### src/rtl/em_ahb_master_if.sv
// Bundles the request/response handshake, the AHB-Lite master port and the
// statistics counters of em_ahb_master. The master modport is the block's own view.
interface em_ahb_master_if;
    logic        req_valid;
    logic        req_ready;
    logic        req_write;
    logic [31:0] req_addr;
    logic [2:0]  req_size;
    logic [63:0] req_wdata;
    logic        rsp_valid;
    logic [63:0] rsp_rdata;
    logic        rsp_err;
    logic        EM_HSEL;
    logic [31:0] EM_HADDR;
    logic [1:0]  EM_HTRANS;
    logic        EM_HWRITE;
    logic [2:0]  EM_HSIZE;
    logic [2:0]  EM_HBURST;
    logic [63:0] EM_HWDATA;
    logic [63:0] EM_HRDATA;
    logic        EM_HREADYOUT;
    logic [1:0]  EM_HRESP;
    logic [15:0] xfer_count;
    logic [7:0]  err_count;

    modport master (
        input  req_valid, req_write, req_addr, req_size, req_wdata,
        input  EM_HRDATA, EM_HREADYOUT, EM_HRESP,
        output req_ready, rsp_valid, rsp_rdata, rsp_err,
        output EM_HSEL, EM_HADDR, EM_HTRANS, EM_HWRITE, EM_HSIZE, EM_HBURST, EM_HWDATA,
        output xfer_count, err_count
    );

    modport slave (
        output req_valid, req_write, req_addr, req_size, req_wdata,
        output EM_HRDATA, EM_HREADYOUT, EM_HRESP,
        input  req_ready, rsp_valid, rsp_rdata, rsp_err,
        input  EM_HSEL, EM_HADDR, EM_HTRANS, EM_HWRITE, EM_HSIZE, EM_HBURST, EM_HWDATA,
        input  xfer_count, err_count
    );
endinterface

### src/rtl/em_ahb_master.sv
// Single-outstanding AHB-Lite master: turns one request at a time into a
// NONSEQ single transfer and returns a one-cycle completion pulse.
module em_ahb_master #(
    parameter logic [31:0] BASE_ADDR = 32'h0000_0000
) (
    input  logic              HCLK,
    input  logic              HRESETN,
    em_ahb_master_if.master   bus
);

    typedef enum logic [1:0] {
        S_IDLE = 2'b00,
        S_ADDR = 2'b01,
        S_DATA = 2'b10
    } state_t;

    localparam logic [1:0] HTRANS_IDLE   = 2'b00;
    localparam logic [1:0] HTRANS_NONSEQ = 2'b10;

    state_t      state_q, state_d;
    logic [2:0]  addr_lo_q, addr_lo_d;
    logic [63:0] wdata_q, wdata_d;
    logic        hsel_q, hsel_d;
    logic [1:0]  htrans_q, htrans_d;
    logic [31:0] haddr_q, haddr_d;
    logic        hwrite_q, hwrite_d;
    logic [2:0]  hsize_q, hsize_d;
    logic [63:0] hwdata_q, hwdata_d;
    logic        rsp_valid_q, rsp_valid_d;
    logic        rsp_err_q, rsp_err_d;
    logic [63:0] rsp_rdata_q, rsp_rdata_d;
    logic [15:0] xfer_count_q, xfer_count_d;
    logic [7:0]  err_count_q, err_count_d;
    logic        hresp_unused_s;

    // Natural alignment: the low size bits of the address must be zero.
    function automatic logic is_legal(input logic [2:0] size, input logic [2:0] lo);
        logic ok;
        case (size)
            3'd0:    ok = 1'b1;
            3'd1:    ok = (lo[0] == 1'b0);
            3'd2:    ok = (lo[1:0] == 2'b00);
            3'd3:    ok = (lo == 3'b000);
            default: ok = 1'b0;
        endcase
        return ok;
    endfunction

    // Bring the addressed byte lanes down to bit 0 and zero the rest.
    function automatic logic [63:0] align_rdata(input logic [63:0] hrdata,
                                                input logic [2:0]  lo,
                                                input logic [2:0]  size);
        logic [63:0] shifted;
        logic [63:0] result;
        shifted = hrdata >> {lo, 3'b000};
        case (size)
            3'd0:    result = shifted & 64'h0000_0000_0000_00FF;
            3'd1:    result = shifted & 64'h0000_0000_0000_FFFF;
            3'd2:    result = shifted & 64'h0000_0000_FFFF_FFFF;
            3'd3:    result = shifted;
            default: result = 64'h0000_0000_0000_0000;
        endcase
        return result;
    endfunction

    assign hresp_unused_s = bus.EM_HRESP[1];

    // Next-state, bus-phase outputs and completion/statistics computation.
    always_comb begin
        state_d      = state_q;
        addr_lo_d    = addr_lo_q;
        wdata_d      = wdata_q;
        hsel_d       = hsel_q;
        htrans_d     = htrans_q;
        haddr_d      = haddr_q;
        hwrite_d     = hwrite_q;
        hsize_d      = hsize_q;
        hwdata_d     = hwdata_q;
        rsp_valid_d  = 1'b0;
        rsp_err_d    = 1'b0;
        rsp_rdata_d  = rsp_rdata_q;
        xfer_count_d = xfer_count_q;
        err_count_d  = err_count_q;

        case (state_q)
            S_IDLE: begin
                if (bus.req_valid) begin
                    if (is_legal(bus.req_size, bus.req_addr[2:0])) begin
                        state_d   = S_ADDR;
                        addr_lo_d = bus.req_addr[2:0];
                        wdata_d   = bus.req_wdata;
                        hsel_d    = 1'b1;
                        htrans_d  = HTRANS_NONSEQ;
                        haddr_d   = BASE_ADDR + bus.req_addr;
                        hwrite_d  = bus.req_write;
                        hsize_d   = bus.req_size;
                    end else begin
                        rsp_valid_d = 1'b1;
                        rsp_err_d   = 1'b1;
                        rsp_rdata_d = 64'h0000_0000_0000_0000;
                    end
                end else begin
                    state_d = S_IDLE;
                end
            end
            S_ADDR: begin
                if (bus.EM_HREADYOUT) begin
                    state_d  = S_DATA;
                    hsel_d   = 1'b0;
                    htrans_d = HTRANS_IDLE;
                    hwdata_d = wdata_q;
                end else begin
                    state_d = S_ADDR;
                end
            end
            S_DATA: begin
                // The first cycle of a two-cycle ERROR has HREADYOUT low, so it just waits.
                if (bus.EM_HREADYOUT) begin
                    state_d     = S_IDLE;
                    rsp_valid_d = 1'b1;
                    rsp_err_d   = bus.EM_HRESP[0];
                    if (!hwrite_q && !bus.EM_HRESP[0]) begin
                        rsp_rdata_d = align_rdata(bus.EM_HRDATA, addr_lo_q, hsize_q);
                    end else begin
                        rsp_rdata_d = 64'h0000_0000_0000_0000;
                    end
                end else begin
                    state_d = S_DATA;
                end
            end
            default: begin
                state_d  = S_IDLE;
                hsel_d   = 1'b0;
                htrans_d = HTRANS_IDLE;
            end
        endcase

        if (rsp_valid_d) begin
            xfer_count_d = xfer_count_q + 16'd1;
        end else begin
            xfer_count_d = xfer_count_q;
        end

        if (rsp_valid_d && rsp_err_d && (err_count_q != 8'hFF)) begin
            err_count_d = err_count_q + 8'd1;
        end else begin
            err_count_d = err_count_q;
        end
    end

    // State and output registers; reset abandons any transfer in flight.
    always_ff @(posedge HCLK or negedge HRESETN) begin
        if (!HRESETN) begin
            state_q      <= S_IDLE;
            addr_lo_q    <= 3'b000;
            wdata_q      <= 64'h0000_0000_0000_0000;
            hsel_q       <= 1'b0;
            htrans_q     <= HTRANS_IDLE;
            haddr_q      <= 32'h0000_0000;
            hwrite_q     <= 1'b0;
            hsize_q      <= 3'b000;
            hwdata_q     <= 64'h0000_0000_0000_0000;
            rsp_valid_q  <= 1'b0;
            rsp_err_q    <= 1'b0;
            rsp_rdata_q  <= 64'h0000_0000_0000_0000;
            xfer_count_q <= 16'h0000;
            err_count_q  <= 8'h00;
        end else begin
            state_q      <= state_d;
            addr_lo_q    <= addr_lo_d;
            wdata_q      <= wdata_d;
            hsel_q       <= hsel_d;
            htrans_q     <= htrans_d;
            haddr_q      <= haddr_d;
            hwrite_q     <= hwrite_d;
            hsize_q      <= hsize_d;
            hwdata_q     <= hwdata_d;
            rsp_valid_q  <= rsp_valid_d;
            rsp_err_q    <= rsp_err_d;
            rsp_rdata_q  <= rsp_rdata_d;
            xfer_count_q <= xfer_count_d;
            err_count_q  <= err_count_d;
        end
    end

    assign bus.req_ready  = (state_q == S_IDLE);
    assign bus.rsp_valid  = rsp_valid_q;
    assign bus.rsp_err    = rsp_err_q;
    assign bus.rsp_rdata  = rsp_rdata_q;
    assign bus.EM_HSEL    = hsel_q;
    assign bus.EM_HADDR   = haddr_q;
    assign bus.EM_HTRANS  = htrans_q;
    assign bus.EM_HWRITE  = hwrite_q;
    assign bus.EM_HSIZE   = hsize_q;
    assign bus.EM_HBURST  = 3'b000;
    assign bus.EM_HWDATA  = hwdata_q;
    assign bus.xfer_count = xfer_count_q;
    assign bus.err_count  = err_count_q;

endmodule

### src/flat_wrapper.sv
// flat-port wrapper written by rule: the top's interface ports become plain ports
module em_ahb_master_flat 
#(
    parameter logic [31:0] BASE_ADDR = 32'h0000_0000
)
  (HCLK, HRESETN, bus_req_valid, bus_req_write, bus_req_addr, bus_req_size, bus_req_wdata, bus_EM_HRDATA, bus_EM_HREADYOUT, bus_EM_HRESP, bus_req_ready, bus_rsp_valid, bus_rsp_rdata, bus_rsp_err, bus_EM_HSEL, bus_EM_HADDR, bus_EM_HTRANS, bus_EM_HWRITE, bus_EM_HSIZE, bus_EM_HBURST, bus_EM_HWDATA, bus_xfer_count, bus_err_count);
  em_ahb_master_if bus_i ();
  input  logic HCLK;
  input  logic HRESETN;
  input wire logic [$bits(bus_i.req_valid)-1:0] bus_req_valid;
  input wire logic [$bits(bus_i.req_write)-1:0] bus_req_write;
  input wire logic [$bits(bus_i.req_addr)-1:0] bus_req_addr;
  input wire logic [$bits(bus_i.req_size)-1:0] bus_req_size;
  input wire logic [$bits(bus_i.req_wdata)-1:0] bus_req_wdata;
  input wire logic [$bits(bus_i.EM_HRDATA)-1:0] bus_EM_HRDATA;
  input wire logic [$bits(bus_i.EM_HREADYOUT)-1:0] bus_EM_HREADYOUT;
  input wire logic [$bits(bus_i.EM_HRESP)-1:0] bus_EM_HRESP;
  output wire logic [$bits(bus_i.req_ready)-1:0] bus_req_ready;
  output wire logic [$bits(bus_i.rsp_valid)-1:0] bus_rsp_valid;
  output wire logic [$bits(bus_i.rsp_rdata)-1:0] bus_rsp_rdata;
  output wire logic [$bits(bus_i.rsp_err)-1:0] bus_rsp_err;
  output wire logic [$bits(bus_i.EM_HSEL)-1:0] bus_EM_HSEL;
  output wire logic [$bits(bus_i.EM_HADDR)-1:0] bus_EM_HADDR;
  output wire logic [$bits(bus_i.EM_HTRANS)-1:0] bus_EM_HTRANS;
  output wire logic [$bits(bus_i.EM_HWRITE)-1:0] bus_EM_HWRITE;
  output wire logic [$bits(bus_i.EM_HSIZE)-1:0] bus_EM_HSIZE;
  output wire logic [$bits(bus_i.EM_HBURST)-1:0] bus_EM_HBURST;
  output wire logic [$bits(bus_i.EM_HWDATA)-1:0] bus_EM_HWDATA;
  output wire logic [$bits(bus_i.xfer_count)-1:0] bus_xfer_count;
  output wire logic [$bits(bus_i.err_count)-1:0] bus_err_count;
  assign bus_i.req_valid = bus_req_valid;
  assign bus_i.req_write = bus_req_write;
  assign bus_i.req_addr = bus_req_addr;
  assign bus_i.req_size = bus_req_size;
  assign bus_i.req_wdata = bus_req_wdata;
  assign bus_i.EM_HRDATA = bus_EM_HRDATA;
  assign bus_i.EM_HREADYOUT = bus_EM_HREADYOUT;
  assign bus_i.EM_HRESP = bus_EM_HRESP;
  assign bus_req_ready = bus_i.req_ready;
  assign bus_rsp_valid = bus_i.rsp_valid;
  assign bus_rsp_rdata = bus_i.rsp_rdata;
  assign bus_rsp_err = bus_i.rsp_err;
  assign bus_EM_HSEL = bus_i.EM_HSEL;
  assign bus_EM_HADDR = bus_i.EM_HADDR;
  assign bus_EM_HTRANS = bus_i.EM_HTRANS;
  assign bus_EM_HWRITE = bus_i.EM_HWRITE;
  assign bus_EM_HSIZE = bus_i.EM_HSIZE;
  assign bus_EM_HBURST = bus_i.EM_HBURST;
  assign bus_EM_HWDATA = bus_i.EM_HWDATA;
  assign bus_xfer_count = bus_i.xfer_count;
  assign bus_err_count = bus_i.err_count;
  em_ahb_master #(.BASE_ADDR(BASE_ADDR)) u_core (.HCLK(HCLK), .HRESETN(HRESETN), .bus(bus_i));
endmodule
### config.mk
export PLATFORM = ihp-sg13g2
export DESIGN_NAME = em_ahb_master_flat
export DESIGN_NICKNAME = d
export VERILOG_FILES = /design/src/rtl/em_ahb_master_if.sv /design/src/rtl/em_ahb_master.sv /design/src/flat_wrapper.sv
export SDC_FILE = /design/constraint.sdc
export NUM_CORES = 1
export LEC_CHECK = 0
export BUFFER_PORTS_ARGS = -buffer_cell sg13g2_buf_2
export CAP_MARGIN = 15
export CORE_MARGIN = 24
export CORE_UTILIZATION = 55
export DETAILED_ROUTE_END_ITERATION = 10
export GPL_TIMING_DRIVEN = 1
export PLACE_DENSITY = 0.95
export SYNTH_ARGS = -nofsm -noshare
export SYNTH_HDL_FRONTEND = slang
export SYNTH_SLANG_ARGS = --single-unit
### constraint.sdc
create_clock -name HCLK -period 3 [get_ports HCLK]
set_input_delay 0.15 -clock HCLK [delete_from_list [all_inputs] [get_ports HCLK]]
set_output_delay 0.15 -clock HCLK [all_outputs]
set_load 0.02 [all_outputs]
# Word level (Yosys, flattened, before mapping)
# Index checks and enable logic that the tools add are counted.
[op_classes]
add_sub_neg = 2
reduce_logical = 15
bitwise = 2
mux = 28
shift = 1
n_eq_ne = 15
[op_table]
columns = ["op", "n"]
rows = [
  ["$mux 64", 4],
  ["$pmux 64 s4", 1],
  ["$pmux 64 s2", 1],
  ["$shr 64x6->64", 1],
  ["$add 16x1->16 const B", 1],
  ["$mux 2", 7],
  ["$eq 3x2->1 const B", 4],
  ["$pmux 2 s3", 2],
  ["$logic_not 3->1", 3],
  ["$mux 1", 9],
  ["$add 8x1->8 const B", 1],
  ["$ne 2x2->1 const B", 4],
  ["$ne 8x8->1 const B", 1],
  ["$reduce_and 4->1", 2],
  ["$eq 3x1->1 const B", 2],
  ["$logic_not 2->1", 2],
  ["$pmux 1 s2", 2],
  ["$pmux 1 s4", 1],
  ["$logic_and 1x1->1", 3],
  ["$ne 3x2->1 const B", 1],
  ["$pmux 1 s3", 1],
  ["$reduce_and 3->1", 1],
  ["$eq 2x1->1 const B", 1],
  ["$eq 2x2->1 const B", 1],
  ["other kinds (5)", 7],
]
[totals]
reg_bits = 262
in_bits = 170

# Logic depth before layout (Yosys ltp)
# Gate-level depths: netlist (run 1).
[depth]
word_depth = 9
mapped_depth = 9

# Worst setup path after synthesis (run 1)
# OpenSTA, ideal clock, no wires.
[synth_timing]
path_type = "register to register"
startpoint = "reg u_core.state_q[1]"
endpoint = "reg u_core.haddr_q[2], in the netlist u_core.bus.EM_HADDR[2]"
setup_slack_ns = 1.807
stages_incl_launch_ff = 10
t_required_ns = 2.879
setup_ns = 0.121
arrival_time_ns = 1.073
synth_period_minus_slack_ns = 1.193
cell_sequence = "dfrbpq_1 > buf_16 > or2_1 > a221oi_1 > buf_4 > nand3b_1 > buf_4 > buf_16 > buf_16 > mux2_1"
[synth_via]
elab_chain_len = 2
[synth_lines]
columns = ["item", "line", "rtl"]
rows = [
  ["start, declared", "em_ahb_master.sv:20", "state_t state_q, state_d;"],
  ["start signal, assigned", "em_ahb_master.sv:169", "state_q <= state_d;"],
  ["$logic_not 2->1", "em_ahb_master.sv:85", "case (state_q)"],
  ["$reduce_and 3->1 (no line)", "n/a", ""],
  ["end signal, assigned", "em_ahb_master.sv:174", "haddr_q <= haddr_d;"],
  ["end, declared", "em_ahb_master.sv:25", "logic [31:0] haddr_q, haddr_d;"],
]
# Every way passes these cells.
# A chain may end at the register's enable or synchronous reset.

==> flow_metrics.py, run 1 <==
metrics = {
    "cells_and_area": {
        "fin_nets": 1499,
        "area_delta_synth_final_pct": 24.53,
        "drive_gt1_share_pct": 31.74,
        "antenna_cells": 0,
    },
    "timing": {
        "min_period_ps": 1751,
        "fin_crit_sh_pct": 58.37,
        "max_slew.worst_pin.slew_ps": 498.3,
        "grt_setup_unrepaired": "false",
        "drv_slew": 0,
        "fin_hold_ws_ps": 37.40,
        "setup_viol": 0,
        "fin_skew_ps": 13.28,
        "drv_fanout": 0,
        "hold_viol_final": 0,
        "max_freq_mhz": 571.1,
        "slew-limit-headroom_pct": 80.13,
        "setup_tns_ps": 0,
    },
    "die": {
        "coreArea_um2": 37850,
        "die_x_um": 244.4,
        "die_area_um2": 59740,
        "n_tap_cell": 0,
        "io_pins": 367,
        "rows": 51,
        "start_util_pct": 56.07,
        "die_h_um": 244.4,
    },
    "detailed_routing": {
        "dr.pass1.iters": 5,
        "routed_wl_mm": 55.22,
        "routed-via-count": 8886,
        "wl_per_cell_um": 41.33,
        "avgViaCountPerCell": 6.651,
        "ant_nets": 0,
        "drt_iter0_markers": 870,
        "drc": 0,
    },
    "placement": {
        "port_buffers": 361,
        "dp_hpwl_mm": 42.74,
        "place.gp.congestion": 0.6048,
    },
    "setup_path": {
        "regToRegStartpoint": "u_core.bus.EM_HADDR[0]$_DFFE_PN0P_",
        "path_cells": "buf_1 > buf_1 > buf_1 > mux4_1 > a22oi_1 > o21ai_1",
        "r2r_end": "u_core.bus.rsp_rdata[22]$_DFFE_PN0P_",
        "startpoint_type": "flop",
        "slowest_stage": "buf_1",
        "crit_fanout": 8,
        "crit_family": "buffers and inverters",
        "crit_cells": 6,
        "worst_path_most_repeated_cell": "buf_1",
        "critPathCaptureType": "flop",
        "worstPathBufferInverterCount": 3,
        "crit_arrival_ps": 1920,
        "rr_worst_depth": 6,
        "worstSetupPathType": "flop to flop",
        "required_ps": 3170,
        "r2r_slack_ps": 1250,
        "slowest_delay_ps": 340,
    },
    "clocking": {
        "cts_tree": "done",
        "cts_htree_levels": 3,
        "cts.sinks": 257,
        "clock-root-buffer": "buf_8",
        "cts_setup_buffers": 0,
        "cts-resized-gates": 0,
        "cts_made_buffers": 42,
        "cts_max_path_buffers": 3,
        "hold_buffers": 0,
        "worstSkewPairLatency_ps": 310,
        "clk_pin_slew_ps": 30,
    },
    "pwr": {
        "pwr_density_cell_nw_per_um2": 469.7,
        "combPwrFrac_pct": 22.5,
        "p_leak_nw": 965.6,
        "ir_drop_v": 0.007772,
        "seq_power_share_pct": 51.4,
        "p_int_mw": 9.473,
        "p_clk_share_pct": 26.2,
        "p_switching_mw": 2.938,
        "p_sw_share_pct": 23.67,
    },
    "min_path": {
        "hold_class": "input port to flop",
        "min_to": "u_core.bus.EM_HADDR[4]$_DFFE_PN0P_",
        "min_from": "bus_req_addr[4]",
        "holdPathStages": 2,
    },
    "global_route": {
        "grt_pass1_wl_mm": 78.11,
        "metal4_usage_pct": 0.1833,
        "first_global_vias": 9117,
        "grt_start_max_net_pins": 9,
        "overflow": 0,
        "use_metal3_pct": 17.89,
        "grt_antenna_before_repair": 0,
        "top_usage_layer": "Metal2",
        "grt_usage_pct": 11.89,
        "use_metal2_pct": 30.79,
    },
    "status": {
        "outcome": "complete, no violations",
    },
    "yosys": {
        "ys.warnings.count": 1,
        "netlist_instances": 870,
        "synth-seq-cells": 257,
        "avgSynthCellArea_um2": 24.39,
        "synth_cell_type_count": 37,
        "synth_area_um2": 21220,
        "ys_top_cells_by_area": "dfrbpq_1, mux2_1, mux4_1",
        "synth_top_area_cell": "dfrbpq_1",
        "synth_sequential_area_ratio_pct": 59.34,
        "synth_top_area_share_pct": 59.34,
    },
    "job": {
        "drv_cap": 0,
    },
}
==> logic make-up after synthesis <==
kind of cell | Yosys count | share of synthesized area, %
XOR/XNOR | 22 | 1.505
buffers and inverters | 99 | 5.670
flip-flops | 257 | 59.34
multiplexers | 228 | 21.75
AND/OR/NAND/NOR | 134 | 5.712
AO/OA/AOI/OAI | 129 | 5.986
other | 1 | 0.03421
==> power groups by stage <==
stage	logic, mW	clock network (mW)	registers [mW]
finish	2.79	3.25	6.37
global route	2.95	3.39	6.45
CTS	2.79	3.26	6.37
detailed placement	2.73	0	6.38
global placement	2.66	0	6.32
floorplan	1.35	0	6.65
==> cell usage in the layout, fill, tap and decap left out, drive strengths merged, types with 6 or more instances in the layout <==
cell    synthesis  layout
a22oi          48      48
mux4           24      24
xor2            8       8
nor2b           7       7
nand2          58      58
dfrbpq        257     257
nor2           13      13
and2           20      20
inv            33      34
nor3            6       6
buf            66     528
xnor2          14      14
mux2          204     204
a21oi          25      25
o21ai          53      53
==> cells in the mapped netlist (all sizes together) <==
| cell type | count |
|---|---|
| nand2b | 5 |
| and4 | 3 |
| nand3b | 4 |
| or3 | 1 |
| tielo | 1 |
| nand4 | 5 |
| nand3 | 5 |
| buf | 66 |
| a22oi | 48 |
| and3 | 2 |
| dfrbpq | 257 |
| nor3 | 6 |
| and2 | 20 |
| xor2 | 8 |
| o21ai | 53 |
| nand2 | 58 |
| nor4 | 3 |
| nor2b | 7 |
| or2 | 2 |
| xnor2 | 14 |
| a221oi | 2 |
| a21oi | 25 |
| inv | 33 |
| nor2 | 13 |
| mux4 | 24 |
| mux2 | 204 |
| a21o | 1 |
==> final cells by class <==
| class | instances | area (um^2) |
|---|---|---|
| sequential | 257 | 12590 |
| tie | 4 | 29.03 |
| multi-input combinational | 513 | 7419 |
| timing repair buffer | 478 | 4126 |
| clock inverter | 1 | 5.443 |
| clock buffer | 50 | 2072 |
| fill | 1492 | 11420 |
| inverter | 33 | 183.3 |
==> registers in the layout (all words and copies together), names as in the netlist <==
signal / cells
u_core.bus.rsp_valid: 1
u_core.bus.EM_HWRITE: 1
u_core.bus.rsp_err: 1
u_core.bus.EM_HWDATA: 64
u_core.bus.EM_HADDR: 32
u_core.state_q: 2
u_core.bus.xfer_count: 16
u_core.bus.rsp_rdata: 64
u_core.wdata_q: 64
u_core.bus.err_count: 8
u_core.bus.EM_HSIZE: 3
u_core.bus.EM_HTRANS: 1
==> per-layer routing <==
layer	up-vias	wire, um
Metal5	-	114
Metal4	9	2100
Metal2	4297	29180
Metal1	4248	-
Metal3	332	23830
==> worst max-delay path by stage <==
stage | start | endpoint | slack [ps]
floorplan | u_core.state_q[1]$_DFFE_PN0P_ | u_core.bus.EM_HADDR[2]$_DFFE_PN0P_ | 1810
global placement | bus_req_size[0] | u_core.bus.rsp_rdata[39]$_DFFE_PN0P_ | 1180
detailed placement | bus_req_size[0] | u_core.bus.rsp_rdata[54]$_DFFE_PN0P_ | 1150
CTS | u_core.state_q[1]$_DFFE_PN0P_ | u_core.bus.rsp_rdata[4]$_DFFE_PN0P_ | 1230
global route | u_core.state_q[1]$_DFFE_PN0P_ | u_core.bus.rsp_rdata[54]$_DFFE_PN0P_ | 1070
finish | u_core.bus.EM_HADDR[0]$_DFFE_PN0P_ | u_core.bus.rsp_rdata[22]$_DFFE_PN0P_ | 1250
==> metrics by stage <==
stage	utilization [%]	power, mW	worst slack [ps]	area (um^2)	cells
6_report	69.82	12.41	1249	26420	1336
3_5_place_dp	64.33	9.116	1155	24350	1285
3_3_place_gp	64.33	8.980	1180	24350	1285
2_1_floorplan	-	7.998	1807	21240	873
5_1_grt	69.82	12.79	1069	26420	1336
4_1_cts	69.82	12.41	1231	26420	1336
No activity file was read; power rests on OpenSTA's default activity.
==> inputs of run 2 (changes only) <==
- CORE_UTILIZATION: 55 -> 48
- PLACE_DENSITY: 0.95 -> 0.89
- clock period: 3 -> 1.4 ns (I/O delays scaled with it)
==> run 2 against run 1 <==
Power is 120% higher. Final cell count rose by 11%. Sequential power grew 120%. Utilization down 2.4 points. Hold slack got worse by 10 ps. Die area is 12% higher. Global-route usage shrank 0.12 points. First-iteration DRC count is 7.7% lower.
==> flow_metrics.py, run 2 (synthesized netlist as in run 1, its figures left out) <==
metrics = {
    "detailed_routing": {
        "top_layer_used": "Metal5",
        "wl_metal2_mm": 33.88,
        "routed-via-count": 9606,
        "metal4_length_mm": 2.482,
        "drt_iter0_markers": 803,
        "wl_per_cell_um": 41.24,
        "ant_nets": 0,
        "dr.pass1.iters": 5,
        "wl_metal3_mm": 25.01,
        "avgViaCountPerCell": 6.456,
        "routed_wl_mm": 61.37,
        "drc": 0,
    },
    "timing": {
        "grt_setup_unrepaired": "true",
        "fin_skew_ps": 11.50,
        "drv_fanout": 0,
        "fin_hold_ws_ps": 27.24,
        "fin_crit_sh_pct": 93.58,
        "hold_viol_final": 0,
        "setup_viol": 0,
        "min_period_ps": 1310,
        "drv_slew": 0,
        "slew-limit-headroom_pct": 82.27,
        "max_freq_mhz": 763.3,
        "max_slew.worst_pin.slew_ps": 444.5,
    },
    "die": {
        "start_util_pct": 49.45,
        "die_h_um": 258.3,
        "coreArea_um2": 42910,
        "n_tap_cell": 0,
        "die_area_um2": 66700,
        "rows": 54,
        "io_pins": 367,
        "die_x_um": 258.3,
    },
    "cells_and_area": {
        "drive_gt1_share_pct": 33.20,
        "area_delta_synth_final_pct": 36.35,
        "finalNonFillerCells": 1488,
        "multi_input_area_um2": 7423,
        "nFillCells": 1719,
        "final_common_cell": "buf_2",
        "postLayoutCoreUtil_pct": 67.42,
        "antenna_cells": 0,
        "mostFrequentLayoutCells": "buf_2, dfrbpq_1, mux2_1",
        "fin_nets": 1651,
        "register_area_um2": 12590,
    },
    "pwr": {
        "p_leak_nw": 1182,
        "pwr_density_cell_nw_per_um2": 943.1,
        "p_switching_mw": 6.618,
        "ir_drop_v": 0.01001,
        "p_sw_share_pct": 24.25,
        "finalPower_mw": 27.29,
        "p_int_mw": 20.67,
        "seq_power_share_pct": 50.3,
        "p_clk_share_pct": 25.7,
        "combPwrFrac_pct": 24.0,
    },
    "clocking": {
        "cts_made_buffers": 42,
        "cts.sinks": 257,
        "clock-root-buffer": "buf_8",
        "worstSkewPairLatency_ps": 300,
        "cts_htree_levels": 3,
        "cts_tree": "done",
        "cts_max_path_buffers": 3,
        "clk_pin_slew_ps": 30,
    },
    "global_route": {
        "grt_pass1_wl_mm": 86.33,
        "grt_antenna_before_repair": 0,
        "overflow": 0,
        "grt_start_max_net_pins": 9,
        "grt_usage_pct": 11.76,
        "first_global_vias": 9957,
    },
    "setup_path": {
        "crit_fanout": 7,
        "r2r_slack_ps": 90,
        "startpoint_type": "flop",
        "rr_worst_depth": 8,
        "required_ps": 1570,
        "r2r_end": "u_core.bus.EM_HADDR[15]$_DFFE_PN0P_",
        "crit_arrival_ps": 1480,
        "worstSetupPathType": "flop to flop",
        "regToRegStartpoint": "u_core.state_q[1]$_DFFE_PN0P_",
        "critPathCaptureType": "flop",
    },
    "min_path": {
        "holdPathStages": 3,
        "min_from": "bus_EM_HRDATA[53]",
        "min_to": "u_core.bus.rsp_rdata[53]$_DFFE_PN0P_",
        "hold_class": "input port to flop",
    },
    "placement": {
        "port_buffers": 361,
        "dp.cells": 1325,
        "place.gp.congestion": 0.5992,
        "dp_hpwl_mm": 44.92,
    },
    "job": {
        "drv_cap": 0,
    },
    "status": {
        "outcome": "complete, no violations",
    },
}
run 2: power by group through the flow:
stage / sequential (mW) / clock (mW) / combinational (mW)
floorplan: 14.2 / 0 / 2.90
global placement: 13.5 / 0 / 5.96
detailed placement: 13.7 / 0 / 6.14
CTS: 13.6 / 6.97 / 6.39
global route: 13.9 / 7.28 / 6.89
finish: 13.7 / 7.02 / 6.54
run 2: stage by stage:
step / worst slack, ps / TNS (ps) / area, um^2
floorplan: 206.6 / 0 / 21240
global placement: 64.79 / 0 / 24980
detailed placement: -7.263 / -7.263 / 24980
CTS: 31.39 / 0 / 28830
global route: -18.33 / -18.98 / 28930
finish: 89.89 / 0 / 28930
run 2: cell type report:
| type | instances | area share [%] |
|---|---|---|
| Clock buffer | 50 | 7.162 |
| Clock inverter | 1 | 0.01881 |
| Inverter | 33 | 0.6334 |
| Multi-Input combinational cell | 513 | 25.66 |
| Sequential cell | 257 | 43.53 |
| Tie cell | 4 | 0.1003 |
| Timing Repair Buffer | 630 | 22.90 |
run 2: worst max path at each step:
stage	end	from	slack [ps]	cells after the start
6_report	u_core.bus.EM_HADDR[15]$_DFFE_PN0P_	u_core.state_q[1]$_DFFE_PN0P_	90	8
5_1_grt	u_core.bus.EM_HADDR[15]$_DFFE_PN0P_	u_core.state_q[1]$_DFFE_PN0P_	-20	8
4_1_cts	u_core.wdata_q[20]$_DFFE_PN0P_	u_core.state_q[1]$_DFFE_PN0P_	30	7
3_5_place_dp	u_core.wdata_q[1]$_DFFE_PN0P_	bus_req_size[0]	-7	8
3_3_place_gp	u_core.wdata_q[0]$_DFFE_PN0P_	bus_req_size[1]	60	8
2_1_floorplan	u_core.bus.EM_HADDR[2]$_DFFE_PN0P_	u_core.state_q[1]$_DFFE_PN0P_	210	9
run 2: metal layers:
metal   GRT usage, %  up-vias
Metal5             0        -
Metal2         30.76     4744
Metal4        0.9297        2
Metal1             -     4566
Metal3         16.94      294
run 2: worst max-delay path, cell delays in order, from the launching register on:
cell	delay [ps]
dfrbpq_2	190
or2_1	110
a221oi_1	110
buf_4	150
nand3b_1	120
buf_4	130
buf_8	100
buf_2	100
mux2_1	170
run 2: what timing repair did:
| item | CTS | global route |
|---|---|---|
| pin swaps | 0 | 4 |
| setup endpoints to repair | 1 | 114 |
| resized for setup | 1 | 15 |
| hold endpoints to repair | 108 | 0 |
| setup buffers | 0 | 4 |
| hold buffers | 108 | 0 |
==> inputs of run 3 (changes only) <==
- CTS_BUF_LIST: not set -> sg13g2_buf_16
- MAX_ROUTING_LAYER: not set -> Metal4
==> run 3 against run 2 <==
Global-route usage increased by 4.3 points. Clock-buffer cell count unchanged. Routed wire length down 0.51%. Largest cell class unchanged.
==> flow_metrics.py, run 3 (synthesized netlist as in run 1, its figures left out) <==
metrics = {
    "status": {
        "outcome": "complete, no violations",
    },
    "setup_path": {
        "r2r_slack_ps": 100,
        "worstSetupPathType": "input port to flop",
        "required_ps": 1530,
        "startpoint_type": "input port",
        "crit_fanout": 8,
        "crit_arrival_ps": 1470,
        "critPathCaptureType": "flop",
    },
    "clocking": {
        "clk_pin_slew_ps": 20,
        "worstSkewPairLatency_ps": 260,
        "cts_htree_levels": 3,
        "clock-root-buffer": "buf_16",
        "cts_max_path_buffers": 3,
        "cts_made_buffers": 42,
        "cts_tree": "done",
        "cts.sinks": 257,
    },
    "detailed_routing": {
        "routed-via-count": 9603,
        "ant_nets": 0,
        "drt_iter0_markers": 724,
        "avgViaCountPerCell": 6.515,
        "dr.pass1.iters": 5,
        "routed_wl_mm": 61.06,
        "drc": 0,
        "wl_per_cell_um": 41.42,
    },
    "die": {
        "n_tap_cell": 0,
        "coreArea_um2": 42910,
        "die_x_um": 258.3,
        "rows": 54,
        "die_area_um2": 66700,
        "io_pins": 367,
        "die_h_um": 258.3,
        "start_util_pct": 49.45,
    },
    "pwr": {
        "ir_drop_v": 0.01725,
        "finalPower_mw": 27.82,
        "pwr_density_cell_nw_per_um2": 961.0,
        "p_leak_nw": 1178,
    },
    "cells_and_area": {
        "drive_gt1_share_pct": 33.79,
        "area_delta_synth_final_pct": 36.43,
        "design_area_um2": 28950,
        "antenna_cells": 0,
        "postLayoutCoreUtil_pct": 67.46,
        "nFillCells": 1742,
        "final_common_cell": "buf_2",
        "fin_nets": 1637,
        "mostFrequentLayoutCells": "buf_2, dfrbpq_1, mux2_1",
        "register_area_um2": 12590,
        "multi_input_area_um2": 7426,
    },
    "timing": {
        "max_slew.worst_pin.slew_ps": 399.1,
        "fin_crit_sh_pct": 95.45,
        "drv_slew": 0,
        "max_freq_mhz": 748.4,
        "grt_setup_unrepaired": "true",
        "setup_viol": 0,
        "fin_skew_ps": 9.541,
        "drv_fanout": 0,
        "min_period_ps": 1336,
        "hold_viol_final": 0,
        "slew-limit-headroom_pct": 84.08,
    },
    "global_route": {
        "first_global_vias": 9897,
        "grt_start_max_net_pins": 9,
        "grt_pass1_wl_mm": 85.57,
        "grt_antenna_before_repair": 1,
        "overflow": 0,
        "grt_usage_pct": 16.08,
    },
    "job": {
        "drv_cap": 0,
    },
    "placement": {
        "place.gp.congestion": 0.7513,
        "postPlaceCellArea_um2": 24980,
        "dp_hpwl_mm": 44.92,
        "port_buffers": 361,
    },
    "min_path": {
        "hold_class": "input port to flop",
    },
}
## run 3: cell count changes in the layout (fill, tap and decap cells not counted)
cell,previous run,this run
dlygate4sd3_1,108,93
buf_4,17,20
mux2_1,204,203
buf_1,93,92
buf_2,398,396
or3_1,1,0
or3_2,0,1
mux2_2,0,1
buf_16,41,51
buf_8,23,14
## run 3: metal layers
layer	up-vias	wire, um	global-route usage, %	share of wire [%]
Metal5	-	0	-	0
Metal4	0	2739	0.7726	4.5
Metal3	347	24990	16.68	41
Metal2	4726	33330	30.62	55
Metal1	4530	-	-	-
## run 3: area by class of cell
class                   instances  share of cell area [%]
clock buffers                  50                   7.834
clock inverters                 1                 0.01880
inverters                      33                  0.6330
multi-input cells             513                   25.65
flip-flops and latches        257                   43.50
tie cells                       4                  0.1003
repair buffers                616                   22.26
## run 3: what timing repair did
action                     CTS  global route
setup endpoints to repair    2           125
pin swaps                    0             4
hold buffers                90             3
hold endpoints to repair    90             3
resized for setup            1            22
setup buffers                0             5
## run 3: stage by stage
step | std cells | setup TNS, ps | setup WS [ps] | hold WS (ps)
after floorplan | 873 | 0 | 206.6 | 167.0
after global placement | 1325 | 0 | 64.79 | 256.3
after detailed placement | 1325 | -7.263 | -7.263 | 262.8
after CTS | 1466 | 0 | 19.72 | 0.3568
after global routing | 1474 | 0 | 7.028 | 4.781
final | 1474 | 0 | 63.76 | 26.82
## run 3: worst max-delay path: stages
cell and delay (ps):
dlygate4sd3_1 390, buf_2 120, and2_1 130, buf_1 110
nand4_1 100, buf_4 110, nor3_2 60, buf_2 180
a22oi_1 110, inv_1 60
## run 3: path summary, 6_finish.rpt
kind	from	end	cells after the start
worst max-delay path	bus_EM_HREADYOUT	u_core.bus.rsp_rdata[57]$_DFFE_PN0P_	10
worst min-delay path	bus_req_addr[0]	u_core.bus.EM_HADDR[0]$_DFFE_PN0P_	2
worst max register to register	u_core.state_q[1]$_DFFE_PN0P_	u_core.bus.EM_HADDR[19]$_DFFE_PN0P_	8
worst min register to register	u_core.bus.xfer_count[15]$_DFFE_PN0P_	u_core.bus.xfer_count[15]$_DFFE_PN0P_	1
max in group asynchronous	HRESETN	u_core.bus.EM_HADDR[21]$_DFFE_PN0P_	4
min in group asynchronous	HRESETN	u_core.wdata_q[59]$_DFFE_PN0P_	1
## run 3: report_power, final
group / internal (mW) / switching [mW]
clock network: 5.19 / 2.42
logic: 3.21 / 3.30
registers: 12.7 / 0.963
total: 21.1 / 6.68
